### src/rtl/wb_arb_pkg.sv
// wb_arb_pkg: shared types and constants for the writeback port arbiter.
//   wb_req_t     : one buffered write (destination index, data, FPU target flag)
//   REQ_*        : requester slot assignments on the arbiter ports
//   STARVE_W     : width of the per-requester starvation counters
//   sat_inc      : saturating increment for the starvation counters
package wb_arb_pkg;

  localparam int unsigned REQ_PIPE     = 0;
  localparam int unsigned REQ_FPU_LONG = 1;
  localparam int unsigned REQ_MMIO     = 2;
  localparam int unsigned STARVE_W     = 8;

  typedef struct packed {
    logic [4:0]  rd;
    logic [31:0] data;
    logic        is_fpu;
  } wb_req_t;

  function automatic logic [STARVE_W-1:0] sat_inc(input logic [STARVE_W-1:0] v);
    return (v == '1) ? v : v + 1'b1;
  endfunction

endpackage

### src/rtl/wb_prio_starve_picker.sv
// wb_prio_starve_picker: combinational fixed-priority picker with starvation
// promotion. Any full candidate whose counter has reached LIMIT is promoted;
// the lowest-index promoted candidate wins, otherwise the lowest-index full one.
//   full       in  N      candidate present
//   starve_cnt in  N x W  per-candidate consecutive-loss counters
//   grant      out N      one-hot grant (all zero when nothing is full)
//   forced     out 1      grant came from the promoted set
module wb_prio_starve_picker #(
  parameter int unsigned N     = 3,
  parameter int unsigned W     = 8,
  parameter int unsigned LIMIT = 8
) (
  input  logic [N-1:0]        full,
  input  logic [N-1:0][W-1:0] starve_cnt,
  output logic [N-1:0]        grant,
  output logic                forced
);

  logic [N-1:0] promo;
  logic [N-1:0] cand;
  logic         found;

  always_comb begin
    promo = '0;
    for (int unsigned i = 0; i < N; i++) begin
      promo[i] = full[i] && (starve_cnt[i] >= W'(LIMIT));
    end
    forced = |promo;
    cand   = forced ? promo : full;

    grant = '0;
    found = 1'b0;
    for (int unsigned i = 0; i < N; i++) begin
      if (cand[i] && !found) begin
        grant[i] = 1'b1;
        found    = 1'b1;
      end
    end
  end

endmodule

### src/rtl/wb_port_arbiter.sv
// wb_port_arbiter: shares the register-file write port among NREQ writeback
// sources (0 = pipeline W stage, 1 = long-latency FPU, 2 = MMIO load return).
// Each source has a one-entry buffer; one buffered entry is granted per cycle
// and drives the registered write port on the following cycle.
//   clk, rst          clock, synchronous active-high reset
//   req_valid/ready   per-source handshake (ready = !full || granted)
//   req_rd/data/is_fpu per-source write payload (5/32/1 bits each)
//   rd_w, result_w    write-port index and data (hold when idle)
//   reg_write_w       integer regfile enable (suppressed for x0)
//   fpu_reg_write_w   FPU regfile enable
//   grant_o           one-hot grant issued in the previous cycle
// Optional: WB_PORT_ARB_PERF_EN adds perf_conflict_cnt / perf_starve_cnt.
module wb_port_arbiter
  import wb_arb_pkg::*;
#(
  parameter int unsigned NREQ         = 3,
  parameter int unsigned STARVE_LIMIT = 8
) (
  input  logic               clk,
  input  logic               rst,
  input  logic [NREQ-1:0]    req_valid,
  output logic [NREQ-1:0]    req_ready,
  input  logic [NREQ*5-1:0]  req_rd,
  input  logic [NREQ*32-1:0] req_data,
  input  logic [NREQ-1:0]    req_is_fpu,
  output logic [4:0]         rd_w,
  output logic [31:0]        result_w,
  output logic               reg_write_w,
  output logic               fpu_reg_write_w,
  output logic [NREQ-1:0]    grant_o
`ifdef WB_PORT_ARB_PERF_EN
  ,
  output logic [31:0]        perf_conflict_cnt,
  output logic [31:0]        perf_starve_cnt
`endif
);

  logic [NREQ-1:0]                full_q, full_d;
  wb_req_t [NREQ-1:0]             buf_q, buf_d;
  logic [NREQ-1:0][STARVE_W-1:0]  starve_q, starve_d;

  logic [4:0]      rd_w_q, rd_w_d;
  logic [31:0]     result_w_q, result_w_d;
  logic            reg_write_w_q, reg_write_w_d;
  logic            fpu_reg_write_w_q, fpu_reg_write_w_d;
  logic [NREQ-1:0] grant_o_q, grant_o_d;

  logic [NREQ-1:0] grant;
  logic            forced;
  wb_req_t         sel;

  wb_prio_starve_picker #(
    .N     (NREQ),
    .W     (STARVE_W),
    .LIMIT (STARVE_LIMIT)
  ) u_picker (
    .full       (full_q),
    .starve_cnt (starve_q),
    .grant      (grant),
    .forced     (forced)
  );

  // A granted slot drains this cycle, so it can refill on the same edge.
  always_comb begin
    req_ready = ~full_q | grant;
  end

  always_comb begin
    full_d   = full_q;
    buf_d    = buf_q;
    starve_d = '0;
    for (int unsigned i = 0; i < NREQ; i++) begin
      starve_d[i] = (full_q[i] && !grant[i]) ? sat_inc(starve_q[i]) : '0;
      if (grant[i]) begin
        full_d[i] = 1'b0;
      end
      if (req_valid[i] && req_ready[i]) begin
        full_d[i]       = 1'b1;
        buf_d[i].rd     = req_rd[i*5 +: 5];
        buf_d[i].data   = req_data[i*32 +: 32];
        buf_d[i].is_fpu = req_is_fpu[i];
      end
    end
  end

  always_comb begin
    sel = '0;
    for (int unsigned i = 0; i < NREQ; i++) begin
      if (grant[i]) begin
        sel = buf_q[i];
      end
    end

    rd_w_d            = rd_w_q;
    result_w_d        = result_w_q;
    reg_write_w_d     = 1'b0;
    fpu_reg_write_w_d = 1'b0;
    grant_o_d         = grant;
    if (|grant) begin
      rd_w_d            = sel.rd;
      result_w_d        = sel.data;
      reg_write_w_d     = !sel.is_fpu && (sel.rd != '0);
      fpu_reg_write_w_d = sel.is_fpu;
    end
  end

  always_ff @(posedge clk) begin
    if (rst) begin
      full_q            <= '0;
      buf_q             <= '0;
      starve_q          <= '0;
      rd_w_q            <= '0;
      result_w_q        <= '0;
      reg_write_w_q     <= 1'b0;
      fpu_reg_write_w_q <= 1'b0;
      grant_o_q         <= '0;
    end else begin
      full_q            <= full_d;
      buf_q             <= buf_d;
      starve_q          <= starve_d;
      rd_w_q            <= rd_w_d;
      result_w_q        <= result_w_d;
      reg_write_w_q     <= reg_write_w_d;
      fpu_reg_write_w_q <= fpu_reg_write_w_d;
      grant_o_q         <= grant_o_d;
    end
  end

  assign rd_w            = rd_w_q;
  assign result_w        = result_w_q;
  assign reg_write_w     = reg_write_w_q;
  assign fpu_reg_write_w = fpu_reg_write_w_q;
  assign grant_o         = grant_o_q;

`ifdef WB_PORT_ARB_PERF_EN
  logic [31:0]  perf_conflict_q, perf_conflict_d;
  logic [31:0]  perf_starve_q, perf_starve_d;
  int unsigned  n_full;

  always_comb begin
    n_full = 0;
    for (int unsigned i = 0; i < NREQ; i++) begin
      n_full = n_full + int'(full_q[i]);
    end
    perf_conflict_d = perf_conflict_q + ((n_full >= 2) ? 32'd1 : 32'd0);
    perf_starve_d   = perf_starve_q + ((forced && (|grant)) ? 32'd1 : 32'd0);
  end

  always_ff @(posedge clk) begin
    if (rst) begin
      perf_conflict_q <= '0;
      perf_starve_q   <= '0;
    end else begin
      perf_conflict_q <= perf_conflict_d;
      perf_starve_q   <= perf_starve_d;
    end
  end

  assign perf_conflict_cnt = perf_conflict_q;
  assign perf_starve_cnt   = perf_starve_q;
`else
  logic perf_unused;
  assign perf_unused = forced;
`endif

endmodule

### config.mk
export PLATFORM = asap7
export DESIGN_NAME = wb_port_arbiter
export DESIGN_NICKNAME = d
export VERILOG_FILES = /design/src/rtl/wb_arb_pkg.sv /design/src/rtl/wb_prio_starve_picker.sv /design/src/rtl/wb_port_arbiter.sv
export SDC_FILE = /design/constraint.sdc
export NUM_CORES = 1
export LEC_CHECK = 0
export ABC_CLOCK_PERIOD_IN_PS = 380
export BUFFER_PORTS_ARGS = -buffer_cell BUFx4_ASAP7_75t_R
export CORE_AREA = 1 1 19.1 19.3
export CORNER = BC
export DETAILED_ROUTE_END_ITERATION = 10
export DIE_AREA = 0 0 20.1 20.3
export SLEW_MARGIN = 20
export SYNTH_ARGS = -nofsm -noshare
export SYNTH_HDL_FRONTEND = slang
export SYNTH_HIERARCHICAL = 1
export SYNTH_MINIMUM_KEEP_SIZE = 0
export SYNTH_SLANG_ARGS = --single-unit
### constraint.sdc
# times in ps, capacitances in fF
create_clock -name clk -period 380 [get_ports clk]
set_clock_uncertainty 15 [all_clocks]
set_input_delay 38 -clock clk [delete_from_list [all_inputs] [get_ports clk]]
set_output_delay 38 -clock clk [all_outputs]
set_load 2 [all_outputs]
==> results.yml, run 1 <==
finish:
  fin_util: 0.4736
  final_cell_area_um2: 154.5
  final_layout_size_suffix_gt1_frac: 0.5491
  fin_cells: 1325
  antenna_cells: 0
  area_growth_pct: 37.23
  fin_nets: 1297
critical_path:
  crit_path_max_fanout: 32
  required_ps: 418
  start_kind: "flip-flop"
  worstPathArrival_ps: 373
  crit_type: "flip-flop to flip-flop"
  endpoint_kind: "flip-flop"
  r2r_cells: 9
routing:
  drtIter0Drc: 172
  first_pass_iters: 4
  wirelength_um: 2618
  drcViolationCount: 0
  postRouteAntennaNets: 0
  via_per_inst: 6.620
  avgRoutedWirePerCell_um: 1.976
  vias: 8772
cts:
  insertion_delay_ps: 65
  cts_buffers: 17
  clock_path_buffers: 2
  clockRootBuffer: "BUFx4"
  cts_tree: "built"
  cts_sinks: 183
  htreeDepth: 4
  clk_pin_slew_ps: 14
power:
  p_leak_nw: 93.92
  power_density_nw_per_um2: 12600
  vdd_ir_drop_max_mv: 3.593
timing:
  max_freq_mhz: 2990
  drv_slew: 0
  hold_violations: 0
  rsz0062_at_grt: "no"
  holdWs_ps: 3.411
  period_needed_ps: 334.4
  setup_tns_ps: 0
  fin_crit_sh: 0.8800
  finalSetupViolCount: 0
  worstMarginPinSlew_ps: 131.2
  relSlewSlack: 0.5901
global_route:
  grt_pass1_vias: 8374
  globalRouteOverflowTotal: 0
  grt_max_degree: 108
  grt_first_pass_wirelength_um: 4150
  grt_use_total: 0.07883
placed_design:
  gp_congestion: 0.5483
  dp.cells: 1053
  dpl_cell_area_um2: 129.9
  dpl.hpwl_um: 1733
  port_buffers: 163
die:
  die_w_um: 20.10
  pin_count: 164
  row_count: 67
  die_height_um: 20.30
  dieArea_um2: 408.0
  start_util: 0.3451
  core_um2: 326.3
min_path:
  hp-class: "input port to flip-flop"
  holdPathStages: 2
yosys:
  synth_area_per_cell_um2: 0.1397
  synth_area_um2: 112.6
  synth_warnings: 33
  syn_nets: 925
  synthCells: 806
status:
  status: "finished clean"
run:
  maxCapViolCount: 0
-- power by group --
group / internal [mW] / switching (mW) / leakage, nW / total, mW
logic: 0.228 / 0.166 / 58.6 / 0.394
registers: 0.805 / 0.0395 / 29.5 / 0.845
clock network: 0.399 / 0.308 / 5.76 / 0.708
total: 1.43 / 0.514 / 93.9 / 1.95
-- critical path, stage by stage, from the launching register on --
cell      delay, ps
DFFHQNx1         47
INVx1            13
OR5x1            41
NAND2x1          10
AO32x2           38
INVx1            50
AND3x1           24
BUFx3            31
AO221x1          33
AOI21x1          10
-- cell type report --
| type | count | area (µm²) |
|---|---|---|
| well taps | 134 | 3.907 |
| inverters | 71 | 3.120 |
| clock inverters | 10 | 2.129 |
| multi-input cells | 487 | 51.12 |
| fillers | 1634 | 171.8 |
| flip-flops and latches | 183 | 53.36 |
| clock buffers | 22 | 5.030 |
| repair buffers | 418 | 35.85 |
-- cell usage in the layout, fill, tap and decap left out, types with 3 or more instances in the layout --
| master | count |
|---|---|
| BUFx2 | 240 |
| DFFHQNx1 | 183 |
| BUFx4 | 164 |
| OA211x2 | 124 |
| NAND2x1 | 122 |
| INVx1 | 70 |
| AND2x2 | 41 |
| AO21x1 | 37 |
| AOI21x1 | 35 |
| AO221x1 | 30 |
| OA21x2 | 20 |
| NOR2x1 | 16 |
| BUFx10 | 16 |
| OR3x1 | 14 |
| BUFx3 | 8 |
| BUFx6f | 7 |
| OR5x1 | 6 |
| OAI21x1 | 6 |
| OR2x2 | 5 |
| AO22x1 | 5 |
| AOI211x1 | 5 |
| AND3x2 | 4 |
| NAND2x2 | 3 |
| XNOR2x2 | 3 |
| AND3x1 | 3 |
| BUFx24 | 3 |
| CKINVDCx5p33 | 3 |
-- per-stage QoR --
step                      worst slack, ps  power [mW]
after detailed placement            45.34       1.209
after CTS                           45.28       1.955
final                               45.61       1.947
after global placement              50.24       1.209
after global routing                32.35       1.998
after floorplan                     106.5       1.105
-- sequential cells by signal, summed over array words and instances, names as in the netlist --
signal,count
starve_q,24
buf_q,114
full_q,3
rd_w,5
fpu_reg_write_w,1
reg_write_w,1
result_w,32
grant_o,3
-- worst paths after layout --
kind                        to         from  slack (ps)
setup / recovery  result_w[11]  starve_q[5]          46
hold / removal    starve_q[23]          rst           3
setup reg to reg  result_w[11]  starve_q[5]          46
hold reg to reg    starve_q[7]  starve_q[7]          24
-- what timing repair did --
| item | in CTS | in global routing |
|---|---|---|
| resized for setup | 0 | 0 |
| hold buffers | 218 | 22 |
| setup buffers | 0 | 0 |
| endpoints found under the hold margin | 117 | 11 |
-- metal layers --
| layer | wire length [µm] | global-route usage | up-vias |
|---|---|---|---|
| M7 | 0 | 0 | - |
| M6 | 0 | 0 | 0 |
| M5 | 101 | 0.02232 | 0 |
| M4 | 194 | 0.02298 | 112 |
| M3 | 1219 | 0.1520 | 445 |
| M2 | 1102 | 0.1874 | 4676 |
| M1 | - | - | 3539 |
Note: power is estimated with default switching activity, not from simulation.
==> run 2, diff against run 1 <==
Settings changed: ABC_CLOCK_PERIOD_IN_PS 380 to 360, CORE_AREA 1 1 19.1 19.3 to 1 1 15.4 15.6, DIE_AREA 0 0 20.1 20.3 to 0 0 16.4 16.6, PLACE_DENSITY set to 0.8.
Clock period 380 ps to 360 ps, I/O delays scaled along.
==> run 2 against run 1 <==
Against the previous run:
- clock power grew 12%
- setup slack lost 11 ps
- cell area shrank 0.16%
- final cell count shrank 2.0%
- maximum frequency grew 2.9%
- non-clock buffer count grew 2
- largest cell class unchanged
- highest routed layer unchanged
==> results.yml, run 2 (synthesis results as in run 1) <==
status:
  status: "finished clean"
global_route:
  grt_pass1_vias: 8564
  grt_max_degree: 57
  grt_use_total: 0.1120
  globalRouteOverflowTotal: 0
  grt_first_pass_wirelength_um: 4000
timing:
  hold_violations: 0
  setup_tns_ps: 0
  worstMarginPinSlew_ps: 153.4
  fin_crit_sh: 0.9031
  max_freq_mhz: 3076
  drv_slew: 0
  rsz0062_at_grt: "no"
  period_needed_ps: 325.1
  relSlewSlack: 0.5206
  finalSetupViolCount: 0
  holdWs_ps: 6.229
cts:
  cts_tree: "built"
  clk_pin_slew_ps: 15
  cts_buffers: 17
  clock_path_buffers: 2
  clockRootBuffer: "BUFx4"
  postCtsSetupBuffers: 0
  insertion_delay_ps: 63
  cts_sinks: 183
  htreeDepth: 4
critical_path:
  worstReg2RegStart: "starve_q[5]"
  crit_chain: "INVx1, OR5x1, NAND2x1, AO32x2, INVx1, BUFx6f, AND3x1, BUFx3, AO221x1, AOI21x1"
  crit_start: "starve_q[5]"
  critPathBufInv: 4
  endpoint_kind: "flip-flop"
  critPathMaxStageDelay_ps: 47
  worstPathArrival_ps: 362
  crit_path_max_fanout: 39
  critical_path.top_delay_family: "buffers and inverters"
  start_kind: "flip-flop"
  required_ps: 397
  crit_slowest_cell: "DFFHQNx1"
  crit_type: "flip-flop to flip-flop"
  cpMostUsedCell: "INVx1"
power:
  vdd_ir_drop_max_mv: 5.147
  power_density_nw_per_um2: 13640
  sequentialPowerShare: 0.424
  pwr-share-comb: 0.199
  p_leak_nw: 94.74
  intPower_mw: 1.563
  p_sw_uw: 541.8
  switching_share: 0.2574
  clkPwrFrac: 0.377
die:
  die_w_um: 16.40
  core_um2: 205.5
  dieArea_um2: 272.2
  pin_count: 164
  start_util: 0.5478
  die_height_um: 16.60
  row_count: 53
finish:
  final_layout_size_suffix_gt1_frac: 0.5499
  fillers: 901
  final_cell_mix: "BUFx2 (242), DFFHQNx1 (183), BUFx4 (164)"
  largest_reg_flops: 114
  multi_input_area_um2: 51.12
  final_common_cell: "BUFx2"
  seqCellArea_um2: 53.36
  antenna_cells: 0
  area_growth_pct: 37.01
  fin_nets: 1299
  top_register: "buf_q"
routing:
  via_per_inst: 6.884
  avgRoutedWirePerCell_um: 1.959
  postRouteAntennaNets: 0
  first_pass_iters: 4
  vias: 8942
  wl_m3_um: 1231
  wirelength_um: 2545
  topRoutingLayerUsed: "M5"
  drcViolationCount: 0
  dr_wl_m4_um: 274
  wl_m2_um: 930
  drtIter0Drc: 245
placed_design:
  port_buffers: 163
  dpl.hpwl_um: 1561
  gp_congestion: 0.5484
min_path:
  holdCritStartpoint: "req_data[6]"
  hp-class: "input port to flip-flop"
run:
  maxCapViolCount: 0
run 2: cell types whose count changed in the layout (fill, tap and decap cells not counted), sizes merged:
cell / change
BUF: +3
CKINVDC: -1
run 2: through the flow:
step | cells | utilization | total power [mW] | setup WS (ps) | instance area [µm²]
5_1_grt | 1299 | 0.7505 | 2.151 | 21.54 | 154.3
3_5_place_dp | 1026 | 0.6288 | 1.273 | 43.37 | 129.3
3_3_place_gp | 1026 | 0.6288 | 1.272 | 47.34 | 129.3
6_report | 1299 | 0.7505 | 2.105 | 34.90 | 154.3
4_1_cts | 1270 | 0.7402 | 2.100 | 42.01 | 152.2
2_1_floorplan | 806 | - | 1.167 | 86.52 | 112.6
run 2: worst reg2reg max path, stage delays in order, from the launching register on:
cell and delay [ps]:
DFFHQNx1 47, INVx1 13, OR5x1 42, NAND2x1 11, AO32x2 35, INVx1 16
BUFx6f 21, AND3x1 35, BUFx3 32, AO221x1 38, AOI21x1 10
run 2: area by class of cell:
| class | instances | share of cell area |
|---|---|---|
| Clock buffer | 23 | 0.03648 |
| Clock inverter | 9 | 0.01181 |
| Inverter | 71 | 0.02022 |
| Multi-Input combinational cell | 487 | 0.3313 |
| Sequential cell | 183 | 0.3459 |
| Tap cell | 106 | 0.02004 |
| Timing Repair Buffer | 420 | 0.2342 |
run 2: power groups by stage:
stage / sequential, mW / clock (mW) / combinational (mW)
2_1_floorplan: 0.910 / 0 / 0.257
3_3_place_gp: 0.917 / 0 / 0.355
3_5_place_dp: 0.916 / 0 / 0.358
4_1_cts: 0.893 / 0.798 / 0.409
5_1_grt: 0.896 / 0.819 / 0.436
6_report: 0.893 / 0.793 / 0.419
run 2: worst paths after layout:
| path | endpoint | slack (ps) | cells after the start |
|---|---|---|---|
| worst max-delay path | result_w[7] | 35 | 10 |
| worst min-delay path | buf_q[7] | 6 | 4 |
| worst max register to register | result_w[7] | 35 | 10 |
| worst min register to register | starve_q[7] | 24 | 1 |
run 2: timing repair:
item                                   CTS  global route
endpoints found under the hold margin  119            16
hold buffers                           212            29
gates resized for setup                  0             0
run 2: per-layer routing:
metal  GRT usage  vias up
M3        0.2195      585
M4       0.03051      119
M2        0.2601     4695
M1             -     3543
M7             0        -
M6             0        0
M5       0.03804        0
==> run 3, diff against run 2 <==
Settings changed: MAX_ROUTING_LAYER set to M5.
==> run 3 against run 2 <==
Against the previous run:
- die area stayed put
- first-iteration DRC count is 5.3% higher
- via count is 0.31% higher
- hold slack worse by 6.1 ps
- sequential power hardly changed
- register-to-register slack better by 2 ps
- global-route usage is 3.8 points higher
- clock power is 3.5% lower
- setup slack better by 2.2 ps
- critical path type unchanged
- critical endpoint is now result_w[9]
- critical path depth stayed put
- power is 1.3% lower
==> results.yml, run 3 (synthesis results as in run 1) <==
die:
  start_util: 0.5478
  die_w_um: 16.40
  die_height_um: 16.60
  row_count: 53
  pin_count: 164
  dieArea_um2: 272.2
  core_um2: 205.5
finish:
  final_common_cell: "BUFx2"
  final_cell_mix: "BUFx2 (239), DFFHQNx1 (183), BUFx4 (164)"
  largest_reg_flops: 114
  antenna_cells: 0
  final_layout_size_suffix_gt1_frac: 0.5476
  fin_cells: 1293
  fin_util: 0.7430
  top_register: "buf_q"
  fin_nets: 1295
  area_growth_pct: 35.63
timing:
  setup_tns_ps: 0
  holdWs_ps: 0.1203
  relSlewSlack: 0.5970
  period_needed_ps: 322.9
  finalSetupViolCount: 0
  rsz0062_at_grt: "no"
  drv_slew: 0
  worstMarginPinSlew_ps: 129.0
  hold_violations: 0
  max_freq_mhz: 3097
  fin_crit_sh: 0.8969
routing:
  drtIter0Drc: 258
  postRouteAntennaNets: 0
  vias: 8970
  wl_m3_um: 1303
  dr_wl_m4_um: 273
  drcViolationCount: 0
  avgRoutedWirePerCell_um: 2.022
  wl_m2_um: 941
  via_per_inst: 6.937
  wirelength_um: 2614
  first_pass_iters: 5
cts:
  cts_buffers: 17
  post_cts_resized: 0
  cts_sinks: 183
  cts_tree: "built"
  postCtsSetupBuffers: 0
  clk_pin_slew_ps: 14
  clock_path_buffers: 2
  clockRootBuffer: "BUFx4"
  htreeDepth: 4
  insertion_delay_ps: 63
critical_path:
  crit_slowest_cell: "DFFHQNx1"
  endpoint_kind: "flip-flop"
  crit_chain: "INVx1, OR5x1, NAND2x1, AO32x2, INVx1, BUFx6f, AND3x1, BUFx3, AO221x1, AOI21x1"
  start_kind: "flip-flop"
  r2r_slack_ps: 37
  required_ps: 398
  worstPathArrival_ps: 360
  cpMostUsedCell: "INVx1"
  critPathMaxStageDelay_ps: 47
  crit_path_max_fanout: 39
  crit_type: "flip-flop to flip-flop"
placed_design:
  port_buffers: 163
  dpl.hpwl_um: 1600
  gp_congestion: 0.5877
  dp.cells: 1024
status:
  status: "finished clean"
global_route:
  grt_use_total: 0.1499
  globalRouteOverflowTotal: 0
  grt_first_pass_wirelength_um: 4119
  grt_pass1_vias: 8442
  grt_max_degree: 57
power:
  p_total_mw: 2.078
  power_density_nw_per_um2: 13610
  vdd_ir_drop_max_mv: 6.104
  p_leak_nw: 94.10
run:
  maxCapViolCount: 0
min_path:
  hp-class: "input port to flip-flop"
-- run 3: timing repair --
| item | in CTS | in global routing |
|---|---|---|
| hold endpoints to repair | 117 | 13 |
| hold buffers | 213 | 26 |
| endpoints found under the setup margin | 0 | 0 |
-- run 3: per-stage QoR --
step | worst slack, ps | instance area [µm²]
floorplan | 86.52 | 112.6
detailed placement | 41.85 | 129.0
CTS | 41.58 | 150.8
global placement | 47.49 | 129.0
global route | 27.27 | 152.7
finish | 37.12 | 152.7
-- run 3: cell type report --
class / instances / area, µm²
multi-input cells: 487 / 51.12
flip-flops and latches: 183 / 53.36
clock buffers: 25 / 5.817
clock inverters: 5 / 0.4666
inverters: 71 / 3.120
fillers: 894 / 52.82
well taps: 106 / 3.091
repair buffers: 416 / 35.75
-- run 3: critical path, delay by kind of cell (launching register included) --
family,cells,cell delay [ps]
AO/OA/AOI/OAI,3,79
flip-flops,1,47
AND/OR/NAND/NOR,3,72
buffers and inverters,4,82
-- run 3: final timing paths --
kind / from / endpoint / cells after the start
max: starve_q[5] / result_w[9] / 10
min: rst / starve_q[15] / 2
max reg2reg: starve_q[5] / result_w[9] / 10
min reg2reg: starve_q[7] / starve_q[7] / 1
-- run 3: per-layer routing --
metal / vias to the layer above / GRT usage / part of all wire
M3: 603 / 0.2323 / 0.50
M7: - / - / 0
M5: 0 / 0.03288 / 0.036
M1: 3534 / - / -
M6: 0 / - / 0
M2: 4721 / 0.2646 / 0.36
M4: 112 / 0.03197 / 0.10
-- run 3: report_power, final --
group	switching [mW]	leakage, nW	internal [mW]
Combinational	0.178	58.6	0.240
Clock	0.296	6.02	0.469
Sequential	0.0431	29.5	0.851
